[src/rtl/man_demod.sv]
// Manchester line decoder: syncs in_data, locks on a start bit, emits bits/bytes.
// Ports: clk, rst_n (sync, low), in_enable, in_data -> out_bit/_valid, out_byte/_valid, out_err, out_busy.
module man_demod #(
  parameter int HALF_BIT = 4
) (
  input  logic       clk,
  input  logic       rst_n,
  input  logic       in_enable,
  input  logic       in_data,
  output logic       out_bit,
  output logic       out_bit_valid,
  output logic [7:0] out_byte,
  output logic       out_byte_valid,
  output logic       out_err,
  output logic       out_busy
);

  localparam int CW = $clog2(3*HALF_BIT+1);
  localparam logic [CW-1:0] WIN_LO = CW'(3*HALF_BIT/2);
  localparam logic [CW-1:0] WIN_HI = CW'(5*HALF_BIT/2);
  localparam logic [CW-1:0] TMO    = CW'(5*HALF_BIT/2+1);
  localparam logic [CW-1:0] SAT    = CW'(3*HALF_BIT);

  typedef enum logic {IDLE, LOCKED} state_t;

  state_t state, nxt_state;

  logic sync_a, sync_b, dly;
  logic tog_q, lvl_q;

  logic [CW-1:0] cnt, nxt_cnt;
  logic [2:0]    bcnt, nxt_bcnt;
  logic [7:0]    shift, nxt_shift;
  logic          nxt_bit, nxt_bit_valid;
  logic [7:0]    nxt_byte;
  logic          nxt_byte_valid, nxt_err;

  // sync_b vs dly marks a line change; tog_q/lvl_q register it
  // so the decoder sees a clean, aligned edge and level.
  always_ff @(posedge clk) begin
    if (!rst_n) begin
      sync_a <= 1'b0;
      sync_b <= 1'b0;
      dly    <= 1'b0;
      tog_q  <= 1'b0;
      lvl_q  <= 1'b0;
    end else begin
      sync_a <= in_data;
      sync_b <= sync_a;
      dly    <= sync_b;
      tog_q  <= sync_b ^ dly;
      lvl_q  <= sync_b;
    end
  end

  always_ff @(posedge clk) begin
    if (!rst_n) begin
      state          <= IDLE;
      cnt            <= '0;
      bcnt           <= '0;
      shift          <= '0;
      out_bit        <= 1'b0;
      out_bit_valid  <= 1'b0;
      out_byte       <= '0;
      out_byte_valid <= 1'b0;
      out_err        <= 1'b0;
    end else begin
      state          <= nxt_state;
      cnt            <= nxt_cnt;
      bcnt           <= nxt_bcnt;
      shift          <= nxt_shift;
      out_bit        <= nxt_bit;
      out_bit_valid  <= nxt_bit_valid;
      out_byte       <= nxt_byte;
      out_byte_valid <= nxt_byte_valid;
      out_err        <= nxt_err;
    end
  end

  always_comb begin
    nxt_state      = state;
    nxt_cnt        = cnt;
    nxt_bcnt       = bcnt;
    nxt_shift      = shift;
    nxt_bit        = out_bit;
    nxt_bit_valid  = 1'b0;
    nxt_byte       = out_byte;
    nxt_byte_valid = 1'b0;
    nxt_err        = 1'b0;
    if (!in_enable) begin
      nxt_state = IDLE;
      nxt_cnt   = '0;
      nxt_bcnt  = '0;
    end else begin
      unique case (state)
        IDLE: begin
          // first rising edge is the start bit's mid-bit
          if (tog_q && lvl_q) begin
            nxt_state = LOCKED;
            nxt_cnt   = '0;
            nxt_bcnt  = '0;
          end
        end
        LOCKED: begin
          if (tog_q && cnt >= WIN_LO && cnt <= WIN_HI) begin
            nxt_cnt       = '0;
            nxt_bit       = lvl_q;
            nxt_bit_valid = 1'b1;
            nxt_shift     = {shift[6:0], lvl_q};
            nxt_bcnt      = bcnt + 3'd1;
            if (bcnt == 3'd7) begin
              nxt_byte       = {shift[6:0], lvl_q};
              nxt_byte_valid = 1'b1;
            end
          end else if (cnt >= TMO) begin
            nxt_err   = 1'b1;
            nxt_state = IDLE;
            nxt_cnt   = '0;
            nxt_bcnt  = '0;
          end else if (cnt < SAT) begin
            nxt_cnt = cnt + 1'b1;
          end
        end
        default: nxt_state = IDLE;
      endcase
    end
  end

  assign out_busy = (state != IDLE);

endmodule

[config.mk]
export PLATFORM = asap7
export DESIGN_NAME = man_demod
export DESIGN_NICKNAME = d
export VERILOG_FILES = /design/src/rtl/man_demod.sv
export SDC_FILE = /design/constraint.sdc
export NUM_CORES = 1
export LEC_CHECK = 0
export ABC_AREA = 1
export ABC_CLOCK_PERIOD_IN_PS = 320
export BUFFER_PORTS_ARGS = -buffer_cell BUFx2_ASAP7_75t_R
export CORE_UTILIZATION = 52
export CORNER = WC
export DETAILED_ROUTE_END_ITERATION = 10
export PLACE_DENSITY = 0.77
export REMOVE_ABC_BUFFERS = 1
export SKIP_LAST_GASP = 1
export SYNTH_ARGS = -nofsm -noshare
export SYNTH_HDL_FRONTEND = slang
export SYNTH_SLANG_ARGS = --single-unit
export TNS_END_PERCENT = 1
[constraint.sdc]
# times in ps, capacitances in fF
create_clock -name clk -period 320 [get_ports clk]
set_input_delay 64 -clock clk [delete_from_list [all_inputs] [get_ports clk]]
set_output_delay 64 -clock clk [all_outputs]
set_load 1 [all_outputs]
Yosys cells after proc, flatten, opt, wreduce, memory -nomap -nowiden
Cells that the tools add are included.
- word-level logic and storage cells: 54
- register bits after elaboration: 31
- add/sub/neg operators: 2
- bitwise logic cells: 4
- $lt $le $gt $ge: 4
- reduce and logical (&&, ||, !) cells: 11
- mux-type cells: 16
- equality and inequality tests: 4
- operators by type and width (operator ; number):
    4-bit 2-to-1 mux ; 4
    3-bit 2-to-1 mux ; 3
    4-bit case mux with 2 select lines ; 1
    4-bit AND reduction ; 2
    1-bit 2-to-1 mux ; 6
    3-bit case mux with 2 select lines ; 1
    2-bit AND reduction ; 3
    3-bit AND reduction ; 2
    4-bit by 1-bit adder with 4-bit output, second input constant ; 1
    4-bit by 3-bit >= comparator with 1-bit output, second input constant ; 1
    4-bit >= comparator, second input constant ; 1
    4-bit less-or-equal comparator, second input constant ; 1
    4-bit < comparator, second input constant ; 1
    4-bit by 1-bit inequality test with 1-bit output, second input constant ; 1
    4-bit OR reduction ; 1
    3-bit by 1-bit adder with 3-bit output, second input constant ; 1
    3-bit == test, second input constant ; 1
    1-bit logical AND ; 3
    3-bit by 1-bit inequality test with 1-bit output, second input constant ; 1
    1-bit NOT ; 3
    2-bit inequality test, second input constant ; 1
    1-bit case mux with 2 select lines ; 1
    1-bit bitwise XOR ; 1

Depth between registers and ports, before layout
Gate-level depths: netlist of the first run.
- word-level depth: 5
- mapped depth: 7
- gate-level depth less buffers: 7

Worst setup path before layout of the first run
OpenSTA, ideal clock, no wires.
- path kind: register to register
- start: reg cnt[1]
- end: reg out_byte[2]
- setup time: 29.9 ps
- cell stages (with the launch flop): 8
- path buffers: 0
- path slack: -25.8 ps
- data required time: 290.1 ps
- arrival time: 315.9 ps
- cell sequence: DFFHQNx1 -> INVx2 -> NAND2x2 -> AOI21x1 -> NAND3x2 -> NOR2x2 -> NAND2x1 -> AOI21x1
- word-level cells in the longest chain between the ends: 4
- elaborated cells on any way between the ends: 5
- those cells by class: order compare (2); reduce/logical (3)
- ends and longest elaborated chain (item ; RTL line ; text):
    from (decl) ; 31 ; logic [CW-1:0] cnt, nxt_cnt;
    from (signal assigned) ; 69 ; cnt <= nxt_cnt;
    4-bit by 3-bit >= comparator with 1-bit output ; 105 ; if (tog_q && cnt >= WIN_LO && cnt <= WIN_HI) begin
    1-bit logical AND ; 105 ;
    1-bit logical AND * ; 105 ;
    4-bit AND reduction (no source line) * ; - ;
    to (signal assigned) ; 74 ; out_byte <= nxt_byte;
    to (decl) ; 12 ; output logic [7:0] out_byte,
Mark *: on every way between the ends. The rest lies on a longest branch, timed or not.
A chain may end at the register's enable or synchronous reset.

Worst setup path after layout of the first run
- start: reg cnt[1]
- end: reg out_byte[1]
Same word-level chain as after synthesis.

==> flow_summary_export.csv, run 1 <==
group,metric,value,unit
run_status,outcome,"finished with violations",
run_status,violations,"negative setup slack",
detailed_routing,vias_per_cell,5.253,
clock_tree,root_buffer,"BUFx2",
detailed_routing,post_drt_wl_per_cell,1.219,um
placed_design,dp.cells,225,
detailed_routing,drcViolationCount,0,
finish,syn_to_final_growth,26.60,%
detailed_routing,drt_iter0_markers,23,
detailed_routing,drt-m2-wl,116,um
clock_tree,clk_latency,74,ps
setup_path,required,370,ps
global_routing,grt_pass1_vias,1234,
sta,worst_pin_slew,80.95,ps
global_routing,overflow,0,
clock_tree,cts_buffers,5,
synth,netlist_area,19.35,um^2
sta,setup_tns,-281.9,ps
synth,synthFlopType,"DFFHQNx1",
pwr,vdd_ir_drop_max,0.002055,V
clock_tree,htree_levels,2,
finish,utilization,68.18,%
synth,synth_cell_types,21,
setup_path,start_kind,"flip-flop",
finish,drive_above_1_share,41.45,%
sta,fmax,2.965,GHz
global_routing,grt_max_degree,14,
finish,nNetsFinal,196,
finish,final_cells,237,
synth,synth_top_area_share,45.21,%
floorplan,num_rows,22,
placed_design,dp_hpwl,232.3,um
detailed_routing,vias,1245,
sta,maxSlewHeadroom,74.70,%
floorplan,io_pins,17,
floorplan,die_w,8.099,um
floorplan,die_area,65.59,um^2
sta,fin_crit,337.2,ps
sta,hold_viol,0,
global_routing,track_usage,6.079,%
sta,setup_viol_count_final,24,
setup_path,critPathCaptureType,"flip-flop",
hold_path,min-delay-path-class,"input port to flip-flop",
clock_tree,clkTransAtPathRegs,43,ps
floorplan,core_area,35.93,um^2
detailed_routing,firstDrtPassIters,2,
sta,clock_skew,6.567,ps
sta,worst_slack,-17.23,ps
floorplan,die_y,8.099,um
detailed_routing,wl_m3,140,um
detailed_routing,ant_nets,0,
finish,nFillCells,208,
clock_tree,cts.sinks,30,
placed_design,place_ws,-24.46,ps
sta,rsz0062_at_grt,"true",
job,max_cap_viol_count,0,
placed_design,gp_congestion,0.4831,
synth,syn_avg_cell_area,0.1325,um^2
sta,fin_crit_sh,105.4,%
finish,n_antenna_cell,0,
sta,hold_slack,14.29,ps
synth,syn_inst,146,
synth,synth-seq-area-share,45.21,%
sta,drv_slew,0,
detailed_routing,routed_wl,289,um
global_routing,grt_pass1_wl,497,um
synth,netlist_top_cells_count,"INVx1 (31), DFFHQNx1 (30), AOI21x1 (18), NAND2x1 (13), OA21x2 (9)",
synth,yosys_warnings,1,
setup_path,arrival,387,ps
detailed_routing,wl_m4,20,um
placed_design,numPortBuffers,16,
synth,synthArstFlopShare,0,%
synth,synth_area_leaders,"DFFHQNx1 (45%), AOI21x1 (11%), INVx1 (7.0%)",
synth,yosysMostFrequentCell,"INVx1",
synth,ys_seq_elements,30,
synth,synth_largest_area_cell,"DFFHQNx1",
setup_path,crit_fanout,5,
pwr,power_leakage,336.5,nW
clock_tree,clk_path_buf_depth,2,
floorplan,start_util,53.86,%
setup_path,criticalPathCategory,"flip-flop to flip-flop",
pwr,p_per_area,6146,nW/um^2
clock_tree,cts_tree,"done",
## where the power goes
part,switching (mW),internal [mW],total [mW]
combinational,0.00298,0.00163,0.00486
sequential,0.000365,0.0872,0.0876
clock,0.0287,0.0294,0.0580
total,0.0320,0.118,0.151
## metal layers
metal	part of all wire, %	GRT usage [%]	up-vias
M1	-	-	544
M2	40	12.54	646
M3	48	11.34	39
M4	6.9	3.246	16
M5	3.8	2.949	0
M6	0	0	0
M7	0	0	-
## stage by stage
| step | cell area [um^2] | total power, mW |
|---|---|---|
| floorplan | 19.06 | 0.09401 |
| global placement | 23.21 | 0.09614 |
| detailed placement | 23.21 | 0.09623 |
| CTS | 24.17 | 0.1509 |
| global route | 24.49 | 0.1548 |
| finish | 24.49 | 0.1505 |
## final timing paths
kind              slack, ps  startpoint     endpoint  depth (start not counted)
setup / recovery        -17      cnt[1]  out_byte[1]                          8
hold / removal           14     in_data       sync_a                          2
setup reg to reg        -17      cnt[1]  out_byte[1]                          8
hold reg to reg          76      sync_a       sync_b                          1
## state kept, by name, indices dropped and copies added, names as in the netlist
register	count
bcnt	3
cnt	4
lvl_q	1
out_bit_valid	1
out_busy	1
out_byte	8
out_byte_valid	1
out_err	1
shift	7
sync_a	1
sync_b	1
tog_q	1
## cell families (layout without fill, tap and decap cells)
| kind of cell | Yosys count | count (layout) | synth area share (%) |
|---|---|---|---|
| AOI/OAI and AO/OA | 40 | 40 | 23.89 |
| and+or+nand+nor | 34 | 34 | 17.86 |
| buffers and inverters | 38 | 85 | 9.721 |
| xor gates and xnor gates | 4 | 4 | 3.316 |
| DFF | 30 | 30 | 45.21 |
## cells in the final DEF, fill, tap and decap left out, types with 2 or more instances in the layout
cell type	instances
BUFx2	43
DFFHQNx1	30
INVx1	29
AOI21x1	18
NAND2x1	12
OA21x2	9
OAI21x1	8
INVx2	6
NOR2x1	5
XOR2x2	4
AND3x1	4
OAI22x1	4
NAND2x2	3
NOR2x2	3
AND2x2	3
BUFx3	3
BUFx6f	2
## repair_timing
| item | in CTS | in global routing |
|---|---|---|
| hold buffers | 0 | 0 |
| setup endpoints to repair | 24 | 25 |
| gates resized for setup | 3 | 2 |
| pin swaps | 2 | 8 |
| gates cloned | 0 | 1 |
| setup buffers | 1 | 2 |
## worst max-delay path, cell delays in order (launching register included)
cell	delay, ps
DFFHQNx1	102
INVx2	24
NAND2x2	16
AOI21x1	41
BUFx6f	40
NAND2x2	18
NOR2x2	21
NAND2x2	24
OAI22x1	25
## cell type report
| type | instances | area (um^2) | share of cell area (%) |
|---|---|---|---|
| clock buffers | 8 | 0.7582 | 3.095 |
| flip-flops and latches | 30 | 8.748 | 35.71 |
| inverters | 35 | 1.618 | 6.607 |
| repair buffers | 42 | 3.251 | 13.27 |
| multi-input cells | 78 | 8.835 | 36.07 |
| well taps | 44 | 1.283 | 5.238 |
(Power assumes the default switching activity.)
==> inputs of run 2 (changes only) <==
--- a/config.mk
+++ b/config.mk
@@ -11,7 +11,7 @@
 export CORE_UTILIZATION = 52
 export CORNER = WC
 export DETAILED_ROUTE_END_ITERATION = 10
-export PLACE_DENSITY = 0.77
+export PLACE_DENSITY_LB_ADDON = 0.08
 export REMOVE_ABC_BUFFERS = 1
 export SKIP_LAST_GASP = 1
 export SYNTH_ARGS = -nofsm -noshare
==> run 2 against run 1 <==
Against the previous run:
- the flow still finishes with violations (negative setup slack)
- via count shrank 1.8%
- total power shrank 2.3%
- utilization down 1.4 points
- die area is the same
- clock power down 5.7%
- non-clock buffer count is 5 lower
- combinational power down 2%
==> flow_summary_export.csv, run 2 (synthesized netlist as in run 1, its figures left out) <==
group,metric,value,unit
floorplan,core_area,35.93,um^2
clock_tree,root_buffer,"BUFx2",
pwr,p_clk_share,37.2,%
setup_path,critPathCaptureType,"flip-flop",
sta,drv_slew,0,
detailed_routing,vias_per_cell,5.267,
detailed_routing,routed_wl,294,um
job,max_cap_viol_count,0,
setup_path,worstReg2RegEnd,"out_byte[7]",
clock_tree,cts_tree,"done",
sta,clock_skew,6.460,ps
finish,layout_commonest_cell,"BUFx2",
sta,worst_pin_slew,89.57,ps
clock_tree,clk_latency,74,ps
finish,nFillCells,210,
pwr,switching_power,0.03236,mW
setup_path,start_kind,"flip-flop",
hold_path,min-delay-path-class,"input port to flip-flop",
setup_path,required,371,ps
pwr,power_leakage,324.7,nW
pwr,p_per_area,6128,nW/um^2
clock_tree,clkTransAtPathRegs,44,ps
hold_path,hp-start,"in_data",
detailed_routing,firstDrtPassIters,2,
pwr,vdd_ir_drop_max,0.001981,V
finish,largest_reg_flops,8,
sta,worst_slack,-26.51,ps
floorplan,start_util,53.86,%
clock_tree,cts_setup_buffers,0,
sta,setup_viol_count_final,23,
sta,hold_viol,0,
sta,setup_tns,-416.7,ps
sta,fin_crit,346.5,ps
global_routing,grt_pass1_vias,1267,
pwr,seqPwrFrac,59.6,%
pwr,power_switching_share,22.01,%
global_routing,track_usage,6.179,%
global_routing,grt_max_degree,15,
run_status,outcome,"finished with violations",
sta,rsz0062_at_grt,"true",
detailed_routing,drcViolationCount,0,
sta,fmax,2.886,GHz
finish,regMostFlops,"out_byte",
finish,drive_above_1_share,37.77,%
setup_path,reg2reg_slack,-27,ps
setup_path,crit_start,"cnt[1]",
finish,n_antenna_cell,0,
floorplan,io_pins,17,
pwr,p_int,0.1144,mW
setup_path,cp_cell_sequence,"INVx2 > NAND2x2 > AOI21x1 > NAND3x2 > NOR2x2 > NAND2x1 > AOI21x1",
detailed_routing,vias,1222,
setup_path,critPathSlowestCell,"DFFHQNx1",
detailed_routing,post_drt_wl_per_cell,1.267,um
run_status,violations,"negative setup slack",
detailed_routing,ant_nets,0,
floorplan,die_area,65.59,um^2
setup_path,crit_fanout,8,
setup_path,cpPeakStageDelay,106,ps
sta,fin_crit_sh,108.3,%
detailed_routing,drt_iter0_markers,19,
placed_design,dp_hpwl,239.8,um
clock_tree,htree_levels,2,
floorplan,num_rows,22,
finish,layout_common_cells,"BUFx2 (37), INVx1 (31), DFFHQNx1 (30), AOI21x1 (18), NAND2x1 (13)",
sta,maxSlewHeadroom,72.01,%
finish,largest_registers,"out_byte (8), shift (7), cnt (4)",
placed_design,numPortBuffers,16,
setup_path,arrival,398,ps
finish,syn_to_final_growth,24.04,%
pwr,pwr-share-comb,3.2,%
global_routing,grt_pass1_wl,514,um
clock_tree,clk_path_buf_depth,2,
finish,nNetsFinal,191,
setup_path,crit_top_cell,"AOI21x1",
placed_design,gp_congestion,0.4845,
pwr,p_total,0.1471,mW
floorplan,die_w,8.099,um
setup_path,crit_path_end,"out_byte[7]",
global_routing,overflow,0,
floorplan,die_y,8.099,um
finish,seq_area,8.748,um^2
clock_tree,cts.sinks,30,
setup_path,reg2reg_depth,7,
clock_tree,cts-resized-gates,0,
clock_tree,cts_buffers,5,
setup_path,reg2reg_from,"cnt[1]",
setup_path,criticalPathCategory,"flip-flop to flip-flop",
finish,multi_input_area,8.719,um^2
run 2: power by group through the flow:
stage	Combinational, mW	Sequential [mW]	Clock [mW]
floorplan	0.00260	0.0914	0
global placement	0.00471	0.0914	0
finish	0.00474	0.0876	0.0547
detailed placement	0.00475	0.0914	0
global route	0.00498	0.0876	0.0580
CTS	0.00476	0.0876	0.0557
run 2: final cells by class:
cell class                 instances  share of cell area (%)
clock buffer                       8                   2.977
inverter                          35                   6.622
sequential                        30                   36.45
tap                               44                   5.346
timing repair buffer              37                   12.27
multi-input combinational         78                   36.33
run 2: what timing repair did:
action / in CTS / in global routing
hold buffers: 0 / 0
hold endpoints to repair: 0 / 0
endpoints found under the setup margin: 23 / 24
pin swaps: 1 / 0
run 2: critical path, delay by kind of cell (launching register included):
family / cells / cell delay, ps
AOI/OAI and AO/OA: 2 / 67
buffers and inverters: 1 / 25
and+or+nand+nor: 4 / 124
DFF: 1 / 106
run 2: routing by layer:
metal	routed length, um	share of wire (%)	track usage [%]	vias to the layer above
M7	0	0	0	-
M6	0	0	0	0
M5	13	4.4	2.883	0
M4	17	5.8	3.121	16
M3	149	51	12.55	31
M2	113	38	11.81	641
M1	-	-	-	534
run 2: per-stage QoR:
step / util (%) / area (um^2) / std cells / hold WS, ps / setup WS (ps)
3_5_place_dp: 64.81 / 23.28 / 224 / 72.55 / -18.95
6_report: 66.80 / 24.00 / 232 / 14.40 / -26.51
2_1_floorplan: - / 19.06 / 143 / 71.70 / -52.19
4_1_cts: 66.80 / 24.00 / 232 / 12.96 / -27.65
3_3_place_gp: 64.81 / 23.28 / 224 / 71.90 / -14.26
5_1_grt: 66.80 / 24.00 / 232 / 8.939 / -41.82
run 2: how the worst min path moves through the flow:
stage                  end  slack, ps  depth (start not counted)
finish              sync_a         14                          2
global route        sync_a          9                          2
CTS                 sync_a         13                          2
detailed placement  sync_b         73                          1
global placement    sync_b         72                          1
floorplan           sync_b         72                          1
==> inputs of run 3 (changes only) <==
--- a/config.mk
+++ b/config.mk
@@ -13,7 +13,6 @@
 export DETAILED_ROUTE_END_ITERATION = 10
 export PLACE_DENSITY_LB_ADDON = 0.08
 export REMOVE_ABC_BUFFERS = 1
-export SKIP_LAST_GASP = 1
 export SYNTH_ARGS = -nofsm -noshare
 export SYNTH_HDL_FRONTEND = slang
 export SYNTH_SLANG_ARGS = --single-unit
==> constraint.sdc (replaced) <==
# times in ps, capacitances in fF
create_clock -name clk -period 320 [get_ports clk]
set_input_delay 64 -clock clk [delete_from_list [all_inputs] [get_ports clk]]
set_output_delay 64 -clock clk [all_outputs]
set_load 5 [all_outputs]
==> run 3 against run 2 <==
Against the previous run:
- the flow still finishes with violations (negative setup slack)
- register-to-register slack about the same
- non-clock buffer count up 1
- clock power about the same
- worst setup slack worse by 0.44 ps
- cell count up 0.43%
- worst hold slack about the same
- wire length up 1.4%
- via count up 0.65%
- sequential power about the same
- count of clock-buffer cells in the layout unchanged
- total power about the same
- die area unchanged
- critical path type unchanged
- critical endpoint unchanged
==> flow_summary_export.csv, run 3 (synthesized netlist as in run 1, its figures left out) <==
group,metric,value,unit
run_status,outcome,"finished with violations",
run_status,violations,"negative setup slack",
hold_path,min-delay-path-class,"input port to flip-flop",
sta,hold_viol,0,
setup_path,required,371,ps
finish,drive_above_1_share,39.15,%
setup_path,arrival,398,ps
finish,largest_reg_flops,8,
sta,fin_crit_sh,108.4,%
setup_path,cp_cell_sequence,"INVx2 > NAND2x2 > AOI21x1 > NAND3x2 > NOR2x2 > NAND2x1 > AOI21x1",
detailed_routing,firstDrtPassIters,2,
clock_tree,cts_tree,"done",
detailed_routing,vias,1230,
setup_path,critPathCaptureType,"flip-flop",
sta,worst_pin_slew,89.21,ps
detailed_routing,drcViolationCount,0,
clock_tree,cts.sinks,30,
finish,syn_to_final_growth,25.09,%
floorplan,core_area,35.93,um^2
detailed_routing,drt-m2-wl,113,um
clock_tree,cts_buffers,5,
global_routing,overflow,0,
sta,maxSlewHeadroom,72.12,%
finish,regMostFlops,"out_byte",
clock_tree,clk_latency,74,ps
clock_tree,htree_levels,2,
setup_path,criticalPathCategory,"flip-flop to flip-flop",
sta,fin_crit,346.9,ps
global_routing,track_usage,6.234,%
finish,final_cells,233,
sta,clock_skew,6.630,ps
detailed_routing,post_drt_wl_per_cell,1.279,um
finish,largest_registers,"out_byte (8), shift (7), cnt (4)",
sta,setup_viol_count_final,18,
pwr,p_total,0.1472,mW
pwr,power_switching_share,22.03,%
global_routing,grt_max_degree,15,
pwr,p_per_area,6080,nW/um^2
placed_design,dp_hpwl,239.8,um
floorplan,die_y,8.099,um
finish,layout_common_cells,"BUFx2 (35), DFFHQNx1 (30), INVx1 (29), AOI21x1 (18), NAND2x1 (13)",
floorplan,num_rows,22,
sta,drv_slew,0,
detailed_routing,top_layer_used,"M5",
pwr,pwr-share-comb,3.2,%
detailed_routing,drt_iter0_markers,22,
placed_design,numPortBuffers,16,
placed_design,place_ws,-18.95,ps
floorplan,io_pins,17,
placed_design,gp_congestion,0.4845,
sta,setup_tns,-399.7,ps
detailed_routing,wl_m4,17,um
placed_design,dp.cells,224,
setup_path,cp.buffers_inverters,1,
clock_tree,root_buffer,"BUFx2",
floorplan,start_util,53.86,%
sta,worst_slack,-26.95,ps
finish,multi_input_area,8.719,um^2
pwr,power_leakage,334.0,nW
clock_tree,clk_path_buf_depth,2,
detailed_routing,routed_wl,298,um
finish,nNetsFinal,192,
global_routing,grt_pass1_vias,1275,
pwr,vdd_ir_drop_max,0.001974,V
pwr,p_int,0.1144,mW
clock_tree,clkTransAtPathRegs,45,ps
floorplan,die_area,65.59,um^2
setup_path,crit_top_cell,"AOI21x1",
setup_path,critPathTopFamily,"simple AND/OR/NAND/NOR gates",
pwr,switching_power,0.03242,mW
finish,seq_area,8.748,um^2
sta,rsz0062_at_grt,"true",
finish,n_antenna_cell,0,
detailed_routing,wl_m3,153,um
finish,nFillCells,210,
detailed_routing,ant_nets,0,
sta,fmax,2.882,GHz
job,max_cap_viol_count,0,
setup_path,start_kind,"flip-flop",
floorplan,die_w,8.099,um
pwr,p_clk_share,37.2,%
setup_path,cpPeakStageDelay,106,ps
setup_path,crit_fanout,8,
setup_path,critPathSlowestCell,"DFFHQNx1",
detailed_routing,vias_per_cell,5.279,
pwr,seqPwrFrac,59.5,%
finish,layout_commonest_cell,"BUFx2",
global_routing,grt_pass1_wl,517,um
==> run 3: cell type report <==
class                   instances  share of cell area, %
clock buffers                   8                  2.952
inverters                      35                  6.687
multi-input cells              78                  36.02
flip-flops and latches         30                  36.14
well taps                      44                  5.301
repair buffers                 38                  12.89
==> run 3: per-stage QoR <==
| step | hold WS (ps) | utilization [%] | area [um^2] |
|---|---|---|---|
| after global routing | 8.939 | 67.37 | 24.20 |
| after floorplan | 71.70 | - | 19.06 |
| after global placement | 71.90 | 64.81 | 23.28 |
| after detailed placement | 72.55 | 64.81 | 23.28 |
| final | 14.38 | 67.37 | 24.20 |
| after CTS | 12.96 | 67.21 | 24.14 |
==> run 3: per-layer routing <==
layer | vias up | global-route usage [%]
M2 | 641 | 11.93
M4 | 16 | 3.059
M1 | 536 | -
M5 | 0 | 2.883
M7 | - | 0
M3 | 37 | 12.74
M6 | 0 | 0
==> run 3: worst paths after layout <==
| check | start | to | slack, ps | cells after the start |
|---|---|---|---|---|
| setup / recovery | cnt[1] | out_byte[7] | -27 | 7 |
| hold / removal | in_data | sync_a | 14 | 2 |
| setup reg to reg | cnt[1] | out_byte[7] | -27 | 7 |
| hold reg to reg | sync_a | sync_b | 72 | 1 |
==> run 3: what timing repair did <==
| item | CTS | global route |
|---|---|---|
| resized for setup | 5 | 2 |
| hold buffers | 0 | 0 |
| setup buffers | 1 | 0 |
| endpoints found under the setup margin | 24 | 25 |
| pin swaps | 1 | 4 |
==> run 3: power groups by stage <==
stage	sequential [mW]	combinational (mW)	clock, mW
3_3_place_gp	0.0914	0.00472	0
4_1_cts	0.0876	0.00480	0.0557
6_report	0.0876	0.00477	0.0548
3_5_place_dp	0.0914	0.00476	0
2_1_floorplan	0.0914	0.00261	0
5_1_grt	0.0876	0.00502	0.0580
